### config.mk
export PLATFORM = ihp-sg13g2
export DESIGN_NAME = ex_hazard_controller_flat
export DESIGN_NICKNAME = d
export VERILOG_FILES = /design/src/rtl/ex_hazard_controller_if.sv /design/src/rtl/ex_hazard_controller.sv /design/src/flat_wrapper.sv
export SDC_FILE = /design/constraint.sdc
export NUM_CORES = 1
export LEC_CHECK = 0
export BUFFER_PORTS_ARGS = -buffer_cell sg13g2_buf_2
export CORE_UTILIZATION = 45
export CTS_CLUSTER_SIZE = 4
export DETAILED_ROUTE_END_ITERATION = 16
export HOLD_SLACK_MARGIN = 0.06
export PLACE_DENSITY = 0.78
export SLEW_MARGIN = 30
export SYNTH_ARGS = -nofsm -noshare
export SYNTH_HDL_FRONTEND = slang
export SYNTH_SLANG_ARGS = --single-unit
### constraint.sdc
create_clock -name clk -period 1.1 [get_ports clk]
set_input_delay 0.055 -clock clk [delete_from_list [all_inputs] [get_ports clk]]
set_output_delay 0.055 -clock clk [all_outputs]
set_load 0.02 [all_outputs]
### src/rtl/ex_hazard_controller_if.sv
// Pipeline-side signal bundle for the execute-stage hazard controller.
// The pipeline (master) supplies decode/execute/memory stage information;
// the controller (slave) returns operand forward selects, stalls and flushes.
interface ex_hazard_controller_if;
    // Decode stage
    logic       id_valid;
    logic [4:0] id_rs1;
    logic [4:0] id_rs2;
    logic       id_uses_rs1;
    logic       id_uses_rs2;
    // Execute stage
    logic [4:0] ex_rd;
    logic       ex_reg_write;
    logic       ex_mem_read;
    logic       ex_pc_src;
    logic       ex_mc_start;
    logic       mc_done;
    // Memory stage
    logic [4:0] mem_rd;
    logic       mem_reg_write;
    // Controller outputs
    logic [1:0] forward_a;
    logic [1:0] forward_b;
    logic       stall_if;
    logic       stall_id;
    logic       stall_ex;
    logic       flush_id;
    logic       flush_ex;
    logic       mc_timeout;

    modport master (
        output id_valid, id_rs1, id_rs2, id_uses_rs1, id_uses_rs2,
        output ex_rd, ex_reg_write, ex_mem_read, ex_pc_src, ex_mc_start, mc_done,
        output mem_rd, mem_reg_write,
        input  forward_a, forward_b, stall_if, stall_id, stall_ex,
        input  flush_id, flush_ex, mc_timeout
    );

    modport slave (
        input  id_valid, id_rs1, id_rs2, id_uses_rs1, id_uses_rs2,
        input  ex_rd, ex_reg_write, ex_mem_read, ex_pc_src, ex_mc_start, mc_done,
        input  mem_rd, mem_reg_write,
        output forward_a, forward_b, stall_if, stall_id, stall_ex,
        output flush_id, flush_ex, mc_timeout
    );
endinterface

### src/rtl/ex_hazard_controller.sv
// Execute-stage scheduler for the 5-stage core: registered operand forward
// selects, load-use bubble insertion, branch/jump flush, and a front-end plus
// execute hold while the multi-cycle (mul/div) unit is busy, with a watchdog
// that forces the pipeline back to RUN and raises a sticky error flag.
module ex_hazard_controller #(
    parameter int MC_TIMEOUT = 64,
    parameter int CNT_W      = 7
) (
    input  logic                   clk,
    input  logic                   reset_n,
    ex_hazard_controller_if.slave  hz
);

    localparam logic [0:0] RUN     = 1'b0;
    localparam logic [0:0] MC_BUSY = 1'b1;

    localparam logic [1:0] FWD_MEM = 2'b10;
    localparam logic [1:0] FWD_WB  = 2'b01;
    localparam logic [1:0] FWD_RF  = 2'b00;

    // Last busy-cycle count before the watchdog fires.
    localparam logic [CNT_W-1:0] CNT_LAST = CNT_W'(MC_TIMEOUT - 1);

    logic [0:0]       state_q, state_nxt;
    logic [CNT_W-1:0] cnt_q, cnt_nxt;
    logic [1:0]       fwd_a_q, fwd_a_nxt;
    logic [1:0]       fwd_b_q, fwd_b_nxt;
    logic             timeout_q, timeout_nxt;

    logic [1:0] fwd_a_calc, fwd_b_calc;
    logic       load_use;
    logic       stall_if, stall_id, stall_ex, flush_id, flush_ex;

    // Forward select for each operand; the execute-stage producer is newer
    // than the memory-stage one, so it wins when both match.
    always_comb begin
        fwd_a_calc = FWD_RF;
        if (hz.id_valid && hz.id_uses_rs1 && hz.id_rs1 != 5'd0) begin
            if (hz.ex_reg_write && hz.ex_rd == hz.id_rs1)
                fwd_a_calc = FWD_MEM;
            else if (hz.mem_reg_write && hz.mem_rd == hz.id_rs1)
                fwd_a_calc = FWD_WB;
        end

        fwd_b_calc = FWD_RF;
        if (hz.id_valid && hz.id_uses_rs2 && hz.id_rs2 != 5'd0) begin
            if (hz.ex_reg_write && hz.ex_rd == hz.id_rs2)
                fwd_b_calc = FWD_MEM;
            else if (hz.mem_reg_write && hz.mem_rd == hz.id_rs2)
                fwd_b_calc = FWD_WB;
        end
    end

    // A load in execute whose destination a decode operand reads cannot be
    // forwarded in time; the consumer waits one cycle behind a bubble.
    assign load_use = hz.id_valid && hz.ex_mem_read && (hz.ex_rd != 5'd0) &&
                      ((hz.id_uses_rs1 && hz.ex_rd == hz.id_rs1) ||
                       (hz.id_uses_rs2 && hz.ex_rd == hz.id_rs2));

    // Next-state, forward-select and stall/flush decode.
    always_comb begin
        // NOTE: every signal gets a default before the case so no path leaves
        // one unassigned, which would otherwise infer a latch.
        state_nxt   = state_q;
        cnt_nxt     = cnt_q;
        fwd_a_nxt   = fwd_a_q;
        fwd_b_nxt   = fwd_b_q;
        timeout_nxt = timeout_q;
        stall_if    = 1'b0;
        stall_id    = 1'b0;
        stall_ex    = 1'b0;
        flush_id    = 1'b0;
        flush_ex    = 1'b0;

        case (state_q)
            RUN: begin
                if (hz.ex_pc_src) begin
                    // Redirect wins; a multi-cycle start on the wrong path is dropped.
                    flush_id  = 1'b1;
                    flush_ex  = 1'b1;
                    fwd_a_nxt = FWD_RF;
                    fwd_b_nxt = FWD_RF;
                end else if (hz.ex_mc_start) begin
                    stall_if  = 1'b1;
                    stall_id  = 1'b1;
                    stall_ex  = 1'b1;
                    cnt_nxt   = '0;
                    state_nxt = MC_BUSY;
                end else if (load_use) begin
                    stall_if  = 1'b1;
                    stall_id  = 1'b1;
                    flush_ex  = 1'b1;
                    fwd_a_nxt = FWD_RF;
                    fwd_b_nxt = FWD_RF;
                end else begin
                    fwd_a_nxt = fwd_a_calc;
                    fwd_b_nxt = fwd_b_calc;
                end
            end

            MC_BUSY: begin
                if (hz.mc_done || cnt_q == CNT_LAST) begin
                    // Release: the decode instruction advances into execute
                    // this cycle, whether the unit finished or the watchdog fired.
                    state_nxt = RUN;
                    if (!hz.mc_done)
                        timeout_nxt = 1'b1;
                    if (load_use) begin
                        flush_ex  = 1'b1;
                        fwd_a_nxt = FWD_RF;
                        fwd_b_nxt = FWD_RF;
                    end else begin
                        fwd_a_nxt = fwd_a_calc;
                        fwd_b_nxt = fwd_b_calc;
                    end
                end else begin
                    stall_if = 1'b1;
                    stall_id = 1'b1;
                    stall_ex = 1'b1;
                    cnt_nxt  = cnt_q + CNT_W'(1);
                end
            end

            default: state_nxt = RUN;
        endcase
    end

    // State, busy counter, forward selects and sticky timeout flag.
    always_ff @(posedge clk or negedge reset_n) begin
        if (!reset_n) begin
            state_q   <= RUN;
            cnt_q     <= '0;
            fwd_a_q   <= FWD_RF;
            fwd_b_q   <= FWD_RF;
            timeout_q <= 1'b0;
        end else begin
            // NOTE: non-blocking assignments so every register samples the
            // pre-edge values regardless of statement order.
            state_q   <= state_nxt;
            cnt_q     <= cnt_nxt;
            fwd_a_q   <= fwd_a_nxt;
            fwd_b_q   <= fwd_b_nxt;
            timeout_q <= timeout_nxt;
        end
    end

    assign hz.forward_a  = fwd_a_q;
    assign hz.forward_b  = fwd_b_q;
    assign hz.stall_if   = stall_if;
    assign hz.stall_id   = stall_id;
    assign hz.stall_ex   = stall_ex;
    assign hz.flush_id   = flush_id;
    assign hz.flush_ex   = flush_ex;
    assign hz.mc_timeout = timeout_q;

endmodule

### src/flat_wrapper.sv
// flat-port wrapper written by rule: the top's interface ports become plain ports
module ex_hazard_controller_flat 
#(
    parameter int MC_TIMEOUT = 64,
    parameter int CNT_W      = 7
)
  (clk, reset_n, hz_id_valid, hz_id_rs1, hz_id_rs2, hz_id_uses_rs1, hz_id_uses_rs2, hz_ex_rd, hz_ex_reg_write, hz_ex_mem_read, hz_ex_pc_src, hz_ex_mc_start, hz_mc_done, hz_mem_rd, hz_mem_reg_write, hz_forward_a, hz_forward_b, hz_stall_if, hz_stall_id, hz_stall_ex, hz_flush_id, hz_flush_ex, hz_mc_timeout);
  ex_hazard_controller_if hz_i ();
  input  logic clk;
  input  logic reset_n;
  input wire logic [$bits(hz_i.id_valid)-1:0] hz_id_valid;
  input wire logic [$bits(hz_i.id_rs1)-1:0] hz_id_rs1;
  input wire logic [$bits(hz_i.id_rs2)-1:0] hz_id_rs2;
  input wire logic [$bits(hz_i.id_uses_rs1)-1:0] hz_id_uses_rs1;
  input wire logic [$bits(hz_i.id_uses_rs2)-1:0] hz_id_uses_rs2;
  input wire logic [$bits(hz_i.ex_rd)-1:0] hz_ex_rd;
  input wire logic [$bits(hz_i.ex_reg_write)-1:0] hz_ex_reg_write;
  input wire logic [$bits(hz_i.ex_mem_read)-1:0] hz_ex_mem_read;
  input wire logic [$bits(hz_i.ex_pc_src)-1:0] hz_ex_pc_src;
  input wire logic [$bits(hz_i.ex_mc_start)-1:0] hz_ex_mc_start;
  input wire logic [$bits(hz_i.mc_done)-1:0] hz_mc_done;
  input wire logic [$bits(hz_i.mem_rd)-1:0] hz_mem_rd;
  input wire logic [$bits(hz_i.mem_reg_write)-1:0] hz_mem_reg_write;
  output wire logic [$bits(hz_i.forward_a)-1:0] hz_forward_a;
  output wire logic [$bits(hz_i.forward_b)-1:0] hz_forward_b;
  output wire logic [$bits(hz_i.stall_if)-1:0] hz_stall_if;
  output wire logic [$bits(hz_i.stall_id)-1:0] hz_stall_id;
  output wire logic [$bits(hz_i.stall_ex)-1:0] hz_stall_ex;
  output wire logic [$bits(hz_i.flush_id)-1:0] hz_flush_id;
  output wire logic [$bits(hz_i.flush_ex)-1:0] hz_flush_ex;
  output wire logic [$bits(hz_i.mc_timeout)-1:0] hz_mc_timeout;
  assign hz_i.id_valid = hz_id_valid;
  assign hz_i.id_rs1 = hz_id_rs1;
  assign hz_i.id_rs2 = hz_id_rs2;
  assign hz_i.id_uses_rs1 = hz_id_uses_rs1;
  assign hz_i.id_uses_rs2 = hz_id_uses_rs2;
  assign hz_i.ex_rd = hz_ex_rd;
  assign hz_i.ex_reg_write = hz_ex_reg_write;
  assign hz_i.ex_mem_read = hz_ex_mem_read;
  assign hz_i.ex_pc_src = hz_ex_pc_src;
  assign hz_i.ex_mc_start = hz_ex_mc_start;
  assign hz_i.mc_done = hz_mc_done;
  assign hz_i.mem_rd = hz_mem_rd;
  assign hz_i.mem_reg_write = hz_mem_reg_write;
  assign hz_forward_a = hz_i.forward_a;
  assign hz_forward_b = hz_i.forward_b;
  assign hz_stall_if = hz_i.stall_if;
  assign hz_stall_id = hz_i.stall_id;
  assign hz_stall_ex = hz_i.stall_ex;
  assign hz_flush_id = hz_i.flush_id;
  assign hz_flush_ex = hz_i.flush_ex;
  assign hz_mc_timeout = hz_i.mc_timeout;
  ex_hazard_controller #(.MC_TIMEOUT(MC_TIMEOUT), .CNT_W(CNT_W)) u_core (.clk(clk), .reset_n(reset_n), .hz(hz_i));
endmodule
Word-level counts from Yosys, hierarchy flattened
Index checks and enable logic that the tools add are counted.
{ "word_totals": {"output_inout_bits": 10, "elab_cells": 73, "input_bits": 31, "ff_bits": 13} }
{ "op_classes": {"reduce_logical": 21, "mux": 34, "bitwise": 2, "addsub": 1, "n_eq_ne": 10} }
{ "ops": {"columns": ["cell", "count"], "rows": [
  ["2-to-1 mux 2 bit", 12],
  ["2-to-1 mux 7 bit", 3],
  ["== test 5 bit", 4],
  ["nonzero test 5 bit", 3],
  ["one-hot mux 7 bit (2 select lines)", 1],
  ["logical AND 1 bit", 13],
  ["2-to-1 mux 1 bit", 13],
  ["!= test 2 bit, second input constant", 4],
  ["one-hot mux 2 bit (2 select lines)", 2],
  ["adder 7 x 1 -> 7 bit, second input constant", 1],
  ["== test 7 x 6 -> 1 bit, second input constant", 1],
  ["one-hot mux 1 bit (2 select lines)", 3],
  ["AND reduction 3 bit", 2],
  ["!= test 3 bit, second input constant", 1],
  ["logical OR 1 bit", 2],
  ["inverter 1 bit", 2],
  ["AND reduction 2 bit", 1]
]} }

Longest topological paths before layout
Gate-level depths: netlist of run 1.
{ "logic_depth": {"ltp_word": 9, "mapped_depth": 6, "ltp_nobuf": 6} }

Worst setup path before layout of run 1
OpenSTA, ideal clock, no wires.
{ "synth_timing": {"kind": "reg2out", "from": "reg u_core.cnt_q[1]", "to": "out hz_stall_if", "stages_incl_launch_ff": 7, "required_ns": 1.045, "t_arrival_ns": 0.986, "path_slack_ns": 0.059, "n_path_buf": 2, "path_cell_list": "dfrbpq_1 > and4_2 > a21oi_2 > nor2_2 > buf_8 > nand2b_1 > buf_1"} }
{ "synth_via": {"elab_chain_cells": 4} }
{ "synth_lines": {"columns": ["element", "line", "source"], "rows": [
  ["start, declared", "ex_hazard_controller.sv:25", "logic [CNT_W-1:0] cnt_q, cnt_nxt;"],
  ["start signal, assigned", "ex_hazard_controller.sv:140", "cnt_q <= cnt_nxt;"],
  ["== test 7 x 6 -> 1 bit", "ex_hazard_controller.sv:102", "if (hz.mc_done || cnt_q == CNT_LAST) begin"],
  ["logical OR 1 bit", "ex_hazard_controller.sv:102", null],
  ["2-to-1 mux 1 bit", null, null],
  ["one-hot mux 1 bit (2 select lines)", null, null],
  ["end, declared", "flat_wrapper.sv:26", "output wire logic [$bits(hz_i.stall_if)-1:0] hz_stall_if;"]
]} }
No other way between the ends.

Worst setup path in the final report of run 1
{ "layout_timing": {"from": "reg u_core.cnt_q[0]", "to": "reg u_core.cnt_q[4]"} }
{ "layout_via": {"elab_chain_cells": 4} }
{ "layout_lines": {"columns": ["element"], "rows": [
  ["parallel branches: the longest is 4 deep, another holds adder 7 x 1 -> 7 bit"]
]} }
Several ways; the timed one is not identified. The select of a mux whose other input is x is not followed.
A chain may end at the register's enable or synchronous reset.

==> summary.md, run 1 <==
| Metric | Value |
|---|---|
| VDD IR max | `5.57 mV` |
| First-pass GRT wire length | `7.06 mm` |
| DRC | `0` |
| Final period utilization | `99.8%` |
| DR vias/cell | `6.17` |
| First-pass iteration count of the detailed router | `4` |
| Core Area | `3770 µm²` |
| CTS tree | `built` |
| Final clock skew | `0.00474 ns` |
| Post-DP HPWL | `3.52 mm` |
| Gr usage total | `6.73%` |
| Seq/Total Area, Yosys | `35.7%` |
| Power Density | `527 nW/µm²` |
| CTS sink cnt | `13` |
| GRT Residual Overflow | `0` |
| N_taps | `0` |
| CTS buffer count | `3` |
| Die ar. | `9590 µm²` |
| Cell variety after synth | `29` |
| Hold buffers post-CTS | `0` |
| Max transition margin | `90.0%` |
| Synthesized area | `1780 µm²` |
| Syn_area_per_cell | `14.5 µm²` |
| Starting density of the core | `47.2%` |
| Final total power | `1260 µW` |
| Root buf cell | `buf_2` |
| Commonest non-fill, non-tap cell in the layout | `buf_2` |
| WP data arrival | `1.17 ns` |
| Max clock buf depth | `2` |
| Tightest Pin Transition | `0.252 ns` |
| Mapped Cells | `123` |
| Slew Limit Fails | `0` |
| Final setup violation count | `0` |
| Via count | `1204` |
| Clk pin slew, worst setup/hold paths | `0.08 ns` |
| Worst setup SP type | `flop` |
| Final Hold Viols | `0` |
| CP Data Required Time | `1.17 ns` |
| Pre-CTS setup slack | `0.00722 ns` |
| Share of layout cells above drive strength 1 | `29.2%` |
| Placed insts | `170` |
| Critical path type | `reg -> reg` |
| Initial antenna violation count | `0` |
| CP endpoint kind | `flop` |
| FF+latch count, synth | `13` |
| HP Class | `in -> async` |
| Final RePlAce weighted congestion | `0.532` |
| Status | `finished clean` |
| RSZ-0062 raised after global routing | `yes` |
| Final min period | `1.10 ns` |
| Max_cap viols | `0` |
| Synth warn | `1` |
| Die Span X | `97.9 µm` |
| DRT iter0 DRCs | `127` |
| Detail Route Antenna Nets | `0` |
| Commonest cells after routing, fill and taps aside | `47 x buf_2, 26 x buf_1, 13 x nand2_1` |
| WL/cell | `24.4 µm` |
| Worst-Skew Late Latency | `0.18 ns` |
| Main synth FF type | `dfrbpq_1` |
| Final WS setup | `0.00181 ns` |
| IO Pins | `41` |
| Fmax | `911 MHz` |
| Leak Pwr | `0.0967 µW` |
| Max-fanout violation count | `0` |
| Area Overhead vs Synth | `34.1%` |
| Fin cells | `195` |
| CP max FO | `3` |
| Pin count of the biggest net entering global routing | `9` |
| Final nets | `227` |
| Vias in the first global route | `1155` |
| Synthesized Nets | `154` |
| WHS | `0.108 ns` |
| Row Count | `16` |
| Routed Wire Length | `4.75 mm` |
| Ant diodes | `0` |
| Input/output buffers | `40` |
| Total negative slack | `0 ns` |
| CTS H-tree lvls | `1` |
| Die Height | `97.9 µm` |
final timing paths:
kind / startpoint / end / slack (ns) / cells after the start
setup / recovery: u_core.cnt_q[0] / u_core.cnt_q[4] / 0.002 / 8
hold / removal: reset_n / u_core.cnt_q[3] / 0.11 / 1
setup reg to reg: u_core.cnt_q[0] / u_core.cnt_q[4] / 0.002 / 8
hold reg to reg: u_core.hz.forward_a[0] / u_core.hz.forward_a[0] / 0.30 / 2
max in group asynchronous: reset_n / u_core.hz.forward_b[0] / 0.69 / 2
min in group clk: hz_id_uses_rs1 / u_core.hz.forward_a[0] / 0.15 / 4
through the flow:
stage | cell area, µm² | utilization [%]
floorplan | 1780 | -
global placement | 2180 | 57.7
detailed placement | 2180 | 57.7
CTS | 2260 | 60.0
global route | 2390 | 63.3
finish | 2390 | 63.3
worst max-delay path, stage by stage, from the launching register on:
cell,delay [ns]
dfrbpq_1,0.21
and4_2,0.20
a21oi_2,0.08
buf_1,0.08
buf_1,0.07
buf_1,0.07
o21ai_1,0.10
mux2_2,0.13
o21ai_1,0.05
cells in the mapped netlist, types with 3 or more instances:
cell type | number | area [µm²]
dfrbpq_1 | 13 | 637
nand2_1 | 13 | 94.3
o21ai_1 | 12 | 109
xor2_1 | 12 | 174
nor3_1 | 8 | 72.6
xnor2_1 | 8 | 116
inv_1 | 6 | 32.7
nand2b_1 | 6 | 54.4
nand3_1 | 6 | 54.4
nor2_1 | 6 | 43.5
and2_1 | 5 | 45.4
a21oi_1 | 4 | 36.3
nor4_1 | 4 | 43.5
nand3b_1 | 3 | 38.1
metal layers:
metal / vias to the layer above / GRT usage, % / wire (µm)
Metal1: 578 / - / -
Metal2: 557 / 17.6 / 2360
Metal3: 69 / 10.3 / 2020
Metal4: 0 / 0 / 369
Metal5: - / 0 / 0
flip-flops by register name, summed over array words and instances, names as in the netlist:
register / count
u_core.cnt_q: 7
u_core.hz.forward_a: 2
u_core.hz.forward_b: 2
u_core.hz.mc_timeout: 1
u_core.state_q: 1
cells by family (layout without fill, tap and decap cells):
logic type | after synthesis | in the layout | share of synthesized area [%]
buffers and inverters | 9 | 81 | 4.18
muxes | 2 | 2 | 2.14
DFF | 13 | 13 | 35.7
AOI/OAI and AO/OA | 20 | 20 | 10.9
and+or+nand+nor | 59 | 59 | 30.8
xor gates and xnor gates | 20 | 20 | 16.3
layout make-up:
| cell class | instances | area (µm²) |
|---|---|---|
| inverter | 7 | 43.5 |
| clock inverter | 1 | 5.44 |
| clock buffer | 3 | 27.2 |
| multi-input combinational | 101 | 1080 |
| fill | 213 | 1380 |
| timing repair buffer | 70 | 588 |
| sequential | 13 | 642 |
power breakdown:
part	switching, µW	internal (µW)
logic	199	166
registers	20.9	715
clock network	100	57.7
total	320	939
repair_timing:
action,4_1_cts,5_1_grt
gates resized for setup,4,5
setup buffers,6,16
pin swaps,0,5
gates cloned,0,0
endpoints found under the setup margin,5,9
Note: power is estimated with default switching activity, not from simulation.
==> run 2, diff against run 1 <==
BUFFER_PORTS_ARGS = -buffer_cell sg13g2_buf_1   (was -buffer_cell sg13g2_buf_2)
RECOVER_POWER = 50   (was unset)
TNS_END_PERCENT = 10   (was unset)
==> run 2 against run 1 <==
Utilization shrank 4.9 points. Critical path depth decreased by 2. Maximum frequency grew 2.0%. Clock power decreased by 6%. Design area shrank 7.7%. Sequential cell count is the same. Wire length fell by 16%. Via count down 14%. Die area did not move. Critical path type is now reg -> out. Largest cell class unchanged. Largest power group unchanged. Highest routed layer unchanged.
==> summary.md, run 2 (same netlist as run 1, synthesis figures left out) <==
| Metric | Value |
|---|---|
| VDD IR max | `4.24 mV (-24%)` |
| First-pass GRT wire length | `6.35 mm (-10%)` |
| Max-fanout violation count | `0 (unchanged)` |
| Metal3 routed WL | `1.85 mm (-8.6%)` |
| CP max FO | `3 (unchanged)` |
| Initial antenna violation count | `0 (unchanged)` |
| Row Count | `16 (unchanged)` |
| Top layer used by detailed routing | `Metal4` |
| Hold buffers post-CTS | `0 (unchanged)` |
| RSZ-0062 raised after global routing | `yes` |
| Max transition margin | `90.6% (+0.62 points)` |
| Commonest non-fill, non-tap cell in the layout | `buf_1` |
| Share of layout cells above drive strength 1 | `10.6% (-19 points)` |
| Fmax | `929 MHz (+2.0%)` |
| Via count | `1030 (-14%)` |
| CP Data Required Time | `1.04 ns (-0.13 ns)` |
| Clk pin slew, worst setup/hold paths | `0.08 ns (about the same)` |
| Core Area | `3770 µm² (unchanged)` |
| Final clock skew | `0.0119 ns (+0.00721 ns)` |
| Die Height | `97.9 µm (unchanged)` |
| Gr usage total | `5.98% (-0.75 points)` |
| Post-layout util | `58.5% (-4.9 points)` |
| Vias in the first global route | `1047 (-9.4%)` |
| Reg-to-reg slack, setup | `0.05 ns (+0.05 ns)` |
| Die Span X | `97.9 µm (unchanged)` |
| Critical R2R Launch | `u_core.cnt_q[2]` |
| Power Density | `547 nW/µm² (+3.8%)` |
| Starting density of the core | `47.2% (unchanged)` |
| Max reg flops | `7 (unchanged)` |
| Worst hold path stage count | `4` |
| Area occupied by registers | `644 µm² (+0.28%)` |
| Detail Route Antenna Nets | `0 (unchanged)` |
| Worst-Skew Late Latency | `0.17 ns (about the same)` |
| CTS tree | `built` |
| Max_cap viols | `0 (unchanged)` |
| CTS buffer count | `3 (unchanged)` |
| Slew Limit Fails | `0 (unchanged)` |
| N_taps | `0 (unchanged)` |
| Ant diodes | `0 (unchanged)` |
| Final period utilization | `97.9% (-1.9 points)` |
| Max clock buf depth | `2 (unchanged)` |
| Input/output buffers | `40 (unchanged)` |
| Reg2reg end | `u_core.hz.forward_b[1]` |
| CP endpoint kind | `output port` |
| CTS sink cnt | `13 (unchanged)` |
| Commonest cells after routing, fill and taps aside | `49 x buf_1, 13 x nand2_1, 12 x o21ai_1, 12 x xor2_1, 9 x dfrbpq_1` |
| Final RePlAce weighted congestion | `0.522 (-1.8%)` |
| DRT iter0 DRCs | `73 (-43%)` |
| Pin count of the biggest net entering global routing | `9 (unchanged)` |
| Worst setup SP type | `flop` |
| Largest Register | `u_core.cnt_q` |
| Final min period | `1.08 ns (-0.0214 ns)` |
| CTS H-tree lvls | `1 (unchanged)` |
| HP Class | `in -> reg` |
| Routed wl Metal4 | `114 µm (-69%)` |
| Fillers | `205 (-3.8%)` |
| Root buf cell | `buf_2` |
| First-pass iteration count of the detailed router | `4 (unchanged)` |
| Tightest Pin Transition | `0.236 ns (-0.0154 ns)` |
| WP data arrival | `1.02 ns (-0.15 ns)` |
| Final Hold Viols | `0 (unchanged)` |
| Final nets | `211 (-7.0%)` |
| Area of placed instances | `2110 µm² (-3.3%)` |
| WL/cell | `22.4 µm (-8.3%)` |
| Die ar. | `9590 µm² (unchanged)` |
| IO Pins | `41 (unchanged)` |
| Final setup violation count | `0 (unchanged)` |
| Metal2 Wirelength | `2.04 mm (-14%)` |
| R2R depth | `7 (-1)` |
| DR vias/cell | `5.75 (-6.8%)` |
| Worst Hold End | `u_core.hz.forward_b[1]` |
| Leak Pwr | `0.109 µW (+13%)` |
| Status | `finished clean` |
| GRT Residual Overflow | `0 (unchanged)` |
| Routed Wire Length | `4.00 mm (-16%)` |
| DRC | `0 (unchanged)` |
| HP Start | `hz_id_uses_rs2` |
| Critical path type | `reg -> out` |
| Footprint of the multi-input gates | `1090 µm² (+0.17%)` |
| Area Overhead vs Synth | `23.8%` |
| Final instance area | `2210 µm² (-7.7%)` |
| Post-DP HPWL | `3.39 mm (-3.6%)` |
-- run 2: changes by cell type in the layout (fill, tap and decap cells not counted), sizes merged --
cell,delta
buf,-16
-- run 2: cell type report --
type / count / area share, %
Clock buffer: 3 / 1.23
Clock inverter: 1 / 0.247
Inverter: 7 / 1.97
Multi-Input combinational cell: 101 / 49.2
Sequential cell: 13 / 29.2
Timing Repair Buffer: 54 / 18.2
-- run 2: metal layers --
layer   global-route usage (%)  vias to the layer above
Metal3                    9.68                       23
Metal4                       0                        0
Metal1                       -                      546
Metal5                       0                        -
Metal2                    14.9                      461
-- run 2: worst max path at each step --
stage | from | to | slack (ns)
floorplan | u_core.cnt_q[1] | hz_stall_if | 0.06
detailed placement | hz_id_rs2[2] | hz_stall_id | 0.02
CTS | u_core.cnt_q[1] | hz_stall_id | 0.005
global route | u_core.cnt_q[2] | hz_stall_id | -0.07
finish | u_core.cnt_q[2] | hz_stall_if | 0.02
global placement | hz_id_rs1[2] | hz_stall_id | 0.05
-- run 2: critical path, cell delays in order (launching register included) --
cell      delay (ns)
dfrbpq_2        0.21
and4_2          0.19
a21oi_2         0.07
nor2_2          0.10
buf_2           0.11
nand2b_1        0.07
buf_2           0.11
-- run 2: timing repair --
| action | in CTS | in global routing |
|---|---|---|
| gates resized for setup | 8 | 3 |
| setup endpoints to repair | 4 | 9 |
| pin swaps | 1 | 1 |
| setup buffers | 4 | 1 |
-- run 2: metrics by stage --
stage / hold WS [ns] / setup slack [ns] / setup TNS, ns / power [µW] / std cells
finish: 0.148 / 0.0232 / 0 / 1210 / 179
global placement: 0.276 / 0.0508 / 0 / 1020 / 170
floorplan: 0.152 / 0.0591 / 0 / 925 / 123
detailed placement: 0.280 / 0.0241 / 0 / 1030 / 170
global route: 0.148 / -0.0663 / -0.255 / 1270 / 179
CTS: 0.135 / 0.00472 / 0 / 1200 / 178
-- run 2: report_power, final --
part | switching, µW | internal [µW]
sequential | 22.2 | 719
combinational | 181 | 137
clock | 90.0 | 57.5
total | 293 | 913
==> run 3, diff against run 2 <==
MAX_ROUTING_LAYER = Metal4   (was unset)
==> run 3 against run 2 <==
Register-to-register slack about the same. Critical path depth unchanged. Clock skew about the same. Utilization stayed put. Count of clock-buffer cells in the layout unchanged. Critical endpoint is now hz_flush_ex.
==> summary.md, run 3 (same netlist as run 1, synthesis figures left out) <==
| Metric | Value |
|---|---|
| Pre-CTS setup slack | `0.0241 ns (unchanged)` |
| DRC | `0 (unchanged)` |
| Area of placed instances | `2110 µm² (unchanged)` |
| Max clock buf depth | `2 (unchanged)` |
| Total negative slack | `0 ns (unchanged)` |
| DRT iter0 DRCs | `61 (-16%)` |
| GRT Residual Overflow | `0 (unchanged)` |
| Area Overhead vs Synth | `23.8% (unchanged)` |
| DR vias/cell | `5.72 (-0.58%)` |
| Post-DP HPWL | `3.39 mm (unchanged)` |
| Final min period | `1.08 ns (+0.000134 ns)` |
| Fmax | `929 MHz (about the same)` |
| Commonest non-fill, non-tap cell in the layout | `buf_1` |
| Fin cells | `179 (unchanged)` |
| CP cell instances | `and4_2 -> a21oi_2 -> nor2_2 -> buf_2 -> and2_1 -> buf_2` |
| Final Hold Viols | `0 (unchanged)` |
| Worst-Skew Late Latency | `0.17 ns (about the same)` |
| Row Count | `16 (unchanged)` |
| Final setup violation count | `0 (unchanged)` |
| VDD IR max | `4.24 mV (about the same)` |
| Clk pin slew, worst setup/hold paths | `0.08 ns (about the same)` |
| Pin count of the biggest net entering global routing | `9 (unchanged)` |
| First-pass GRT wire length | `6.36 mm (+0.22%)` |
| Worst setup SP type | `flop` |
| Final clock skew | `0.0115 ns (-0.000399 ns)` |
| Worst path most repeated cell | `buf_2` |
| Slew Limit Fails | `0 (unchanged)` |
| N_taps | `0 (unchanged)` |
| Max transition margin | `90.7% (+0.12 points)` |
| Largest Register | `u_core.cnt_q` |
| CTS buffer count | `3 (unchanged)` |
| Detail Route Antenna Nets | `0 (unchanged)` |
| Routed Wire Length | `3.99 mm (-0.25%)` |
| Gr usage total | `8.34% (+2.4 points)` |
| Leak Pwr | `0.109 µW (unchanged)` |
| CTS H-tree lvls | `1 (unchanged)` |
| Max_cap viols | `0 (unchanged)` |
| Input/output buffers | `40 (unchanged)` |
| WP data arrival | `1.02 ns (about the same)` |
| Commonest cells after routing, fill and taps aside | `49 x buf_1, 13 x nand2_1, 12 x o21ai_1, 12 x xor2_1, 9 x dfrbpq_1` |
| R2R depth | `7 (unchanged)` |
| Tightest Pin Transition | `0.233 ns (-0.00295 ns)` |
| Crit path largest cell delay | `0.21 ns (about the same)` |
| Share of layout cells above drive strength 1 | `10.6% (unchanged)` |
| Via count | `1024 (-0.58%)` |
| IO Pins | `41 (unchanged)` |
| Vias in the first global route | `1051 (+0.38%)` |
| Final WS setup | `0.0231 ns (-0.000134 ns)` |
| RSZ-0062 raised after global routing | `yes` |
| CP endpoint kind | `output port` |
| Final instance area | `2210 µm² (unchanged)` |
| Initial antenna violation count | `0 (unchanged)` |
| Ant diodes | `0 (unchanged)` |
| First-pass iteration count of the detailed router | `4 (unchanged)` |
| WL/cell | `22.3 µm (-0.25%)` |
| Core Area | `3770 µm² (unchanged)` |
| Slowest CP cell | `dfrbpq_2` |
| Hold buffers post-CTS | `0 (unchanged)` |
| CP Data Required Time | `1.04 ns (about the same)` |
| Critical path type | `reg -> out` |
| Max reg flops | `7 (unchanged)` |
| Root buf cell | `buf_2` |
| Status | `finished clean` |
| Power Density | `547 nW/µm² (about the same)` |
| Max-fanout violation count | `0 (unchanged)` |
| Placed insts | `170 (unchanged)` |
| Die ar. | `9590 µm² (unchanged)` |
| Final nets | `211 (unchanged)` |
| CP max FO | `3 (unchanged)` |
| CTS sink cnt | `13 (unchanged)` |
| HP Class | `in -> async` |
| Post-layout util | `58.5% (unchanged)` |
| Die Span X | `97.9 µm (unchanged)` |
| CTS tree | `built` |
| Final RePlAce weighted congestion | `0.656 (+26%)` |
| Die Height | `97.9 µm (unchanged)` |
| Final period utilization | `97.9% (about the same)` |
| Starting density of the core | `47.2% (unchanged)` |
run 3: layout make-up:
cell class | instances | area (µm²)
multi-input combinational | 101 | 1090
clock buffer | 3 | 27.2
clock inverter | 1 | 5.44
inverter | 7 | 43.5
sequential | 13 | 644
timing repair buffer | 54 | 401
fill | 205 | 1570
run 3: worst paths after layout:
path / from / to / slack, ns
max: u_core.cnt_q[2] / hz_flush_ex / 0.02
min in group clk: hz_id_uses_rs2 / u_core.hz.forward_b[1] / 0.15
min reg2reg: u_core.hz.forward_a[1] / u_core.hz.forward_a[1] / 0.29
min: reset_n / u_core.state_q / 0.15
max in group asynchronous: reset_n / u_core.hz.forward_a[0] / 0.63
max reg2reg: u_core.cnt_q[2] / u_core.hz.forward_b[1] / 0.05
run 3: report_power, final:
| part | total [µW] | switching (µW) | internal, µW |
|---|---|---|---|
| clock network | 147 | 89.6 | 57.5 |
| logic | 318 | 181 | 137 |
| registers | 741 | 22.1 | 719 |
| total | 1210 | 293 | 913 |
run 3: what timing repair did:
action                                  CTS  global route
setup buffers                             4             1
endpoints found under the setup margin    4             9
resized for setup                         8             3
gates cloned                              0             0
pin swaps                                 1             1
run 3: worst max-delay path: cells and delay by family, from the launching register on:
kind	cells	cell delay, ns
and+or+nand+nor	3	0.37
AOI/OAI and AO/OA	1	0.07
buffers and inverters	2	0.21
DFF	1	0.21
run 3: through the flow:
stage / total power (µW) / hold slack (ns)
global route: 1270 / 0.148
global placement: 1020 / 0.276
floorplan: 925 / 0.152
finish: 1210 / 0.149
detailed placement: 1030 / 0.280
CTS: 1200 / 0.135
run 3: metal layers:
layer   up-vias  track usage, %  part of all wire (%)  wire [µm]
Metal1      547               -                     -          -
Metal2      455            14.9                    52       2090
Metal3       22            9.68                    46       1840
Metal4        0               0                   1.7         69
Metal5        -               -                     0          0
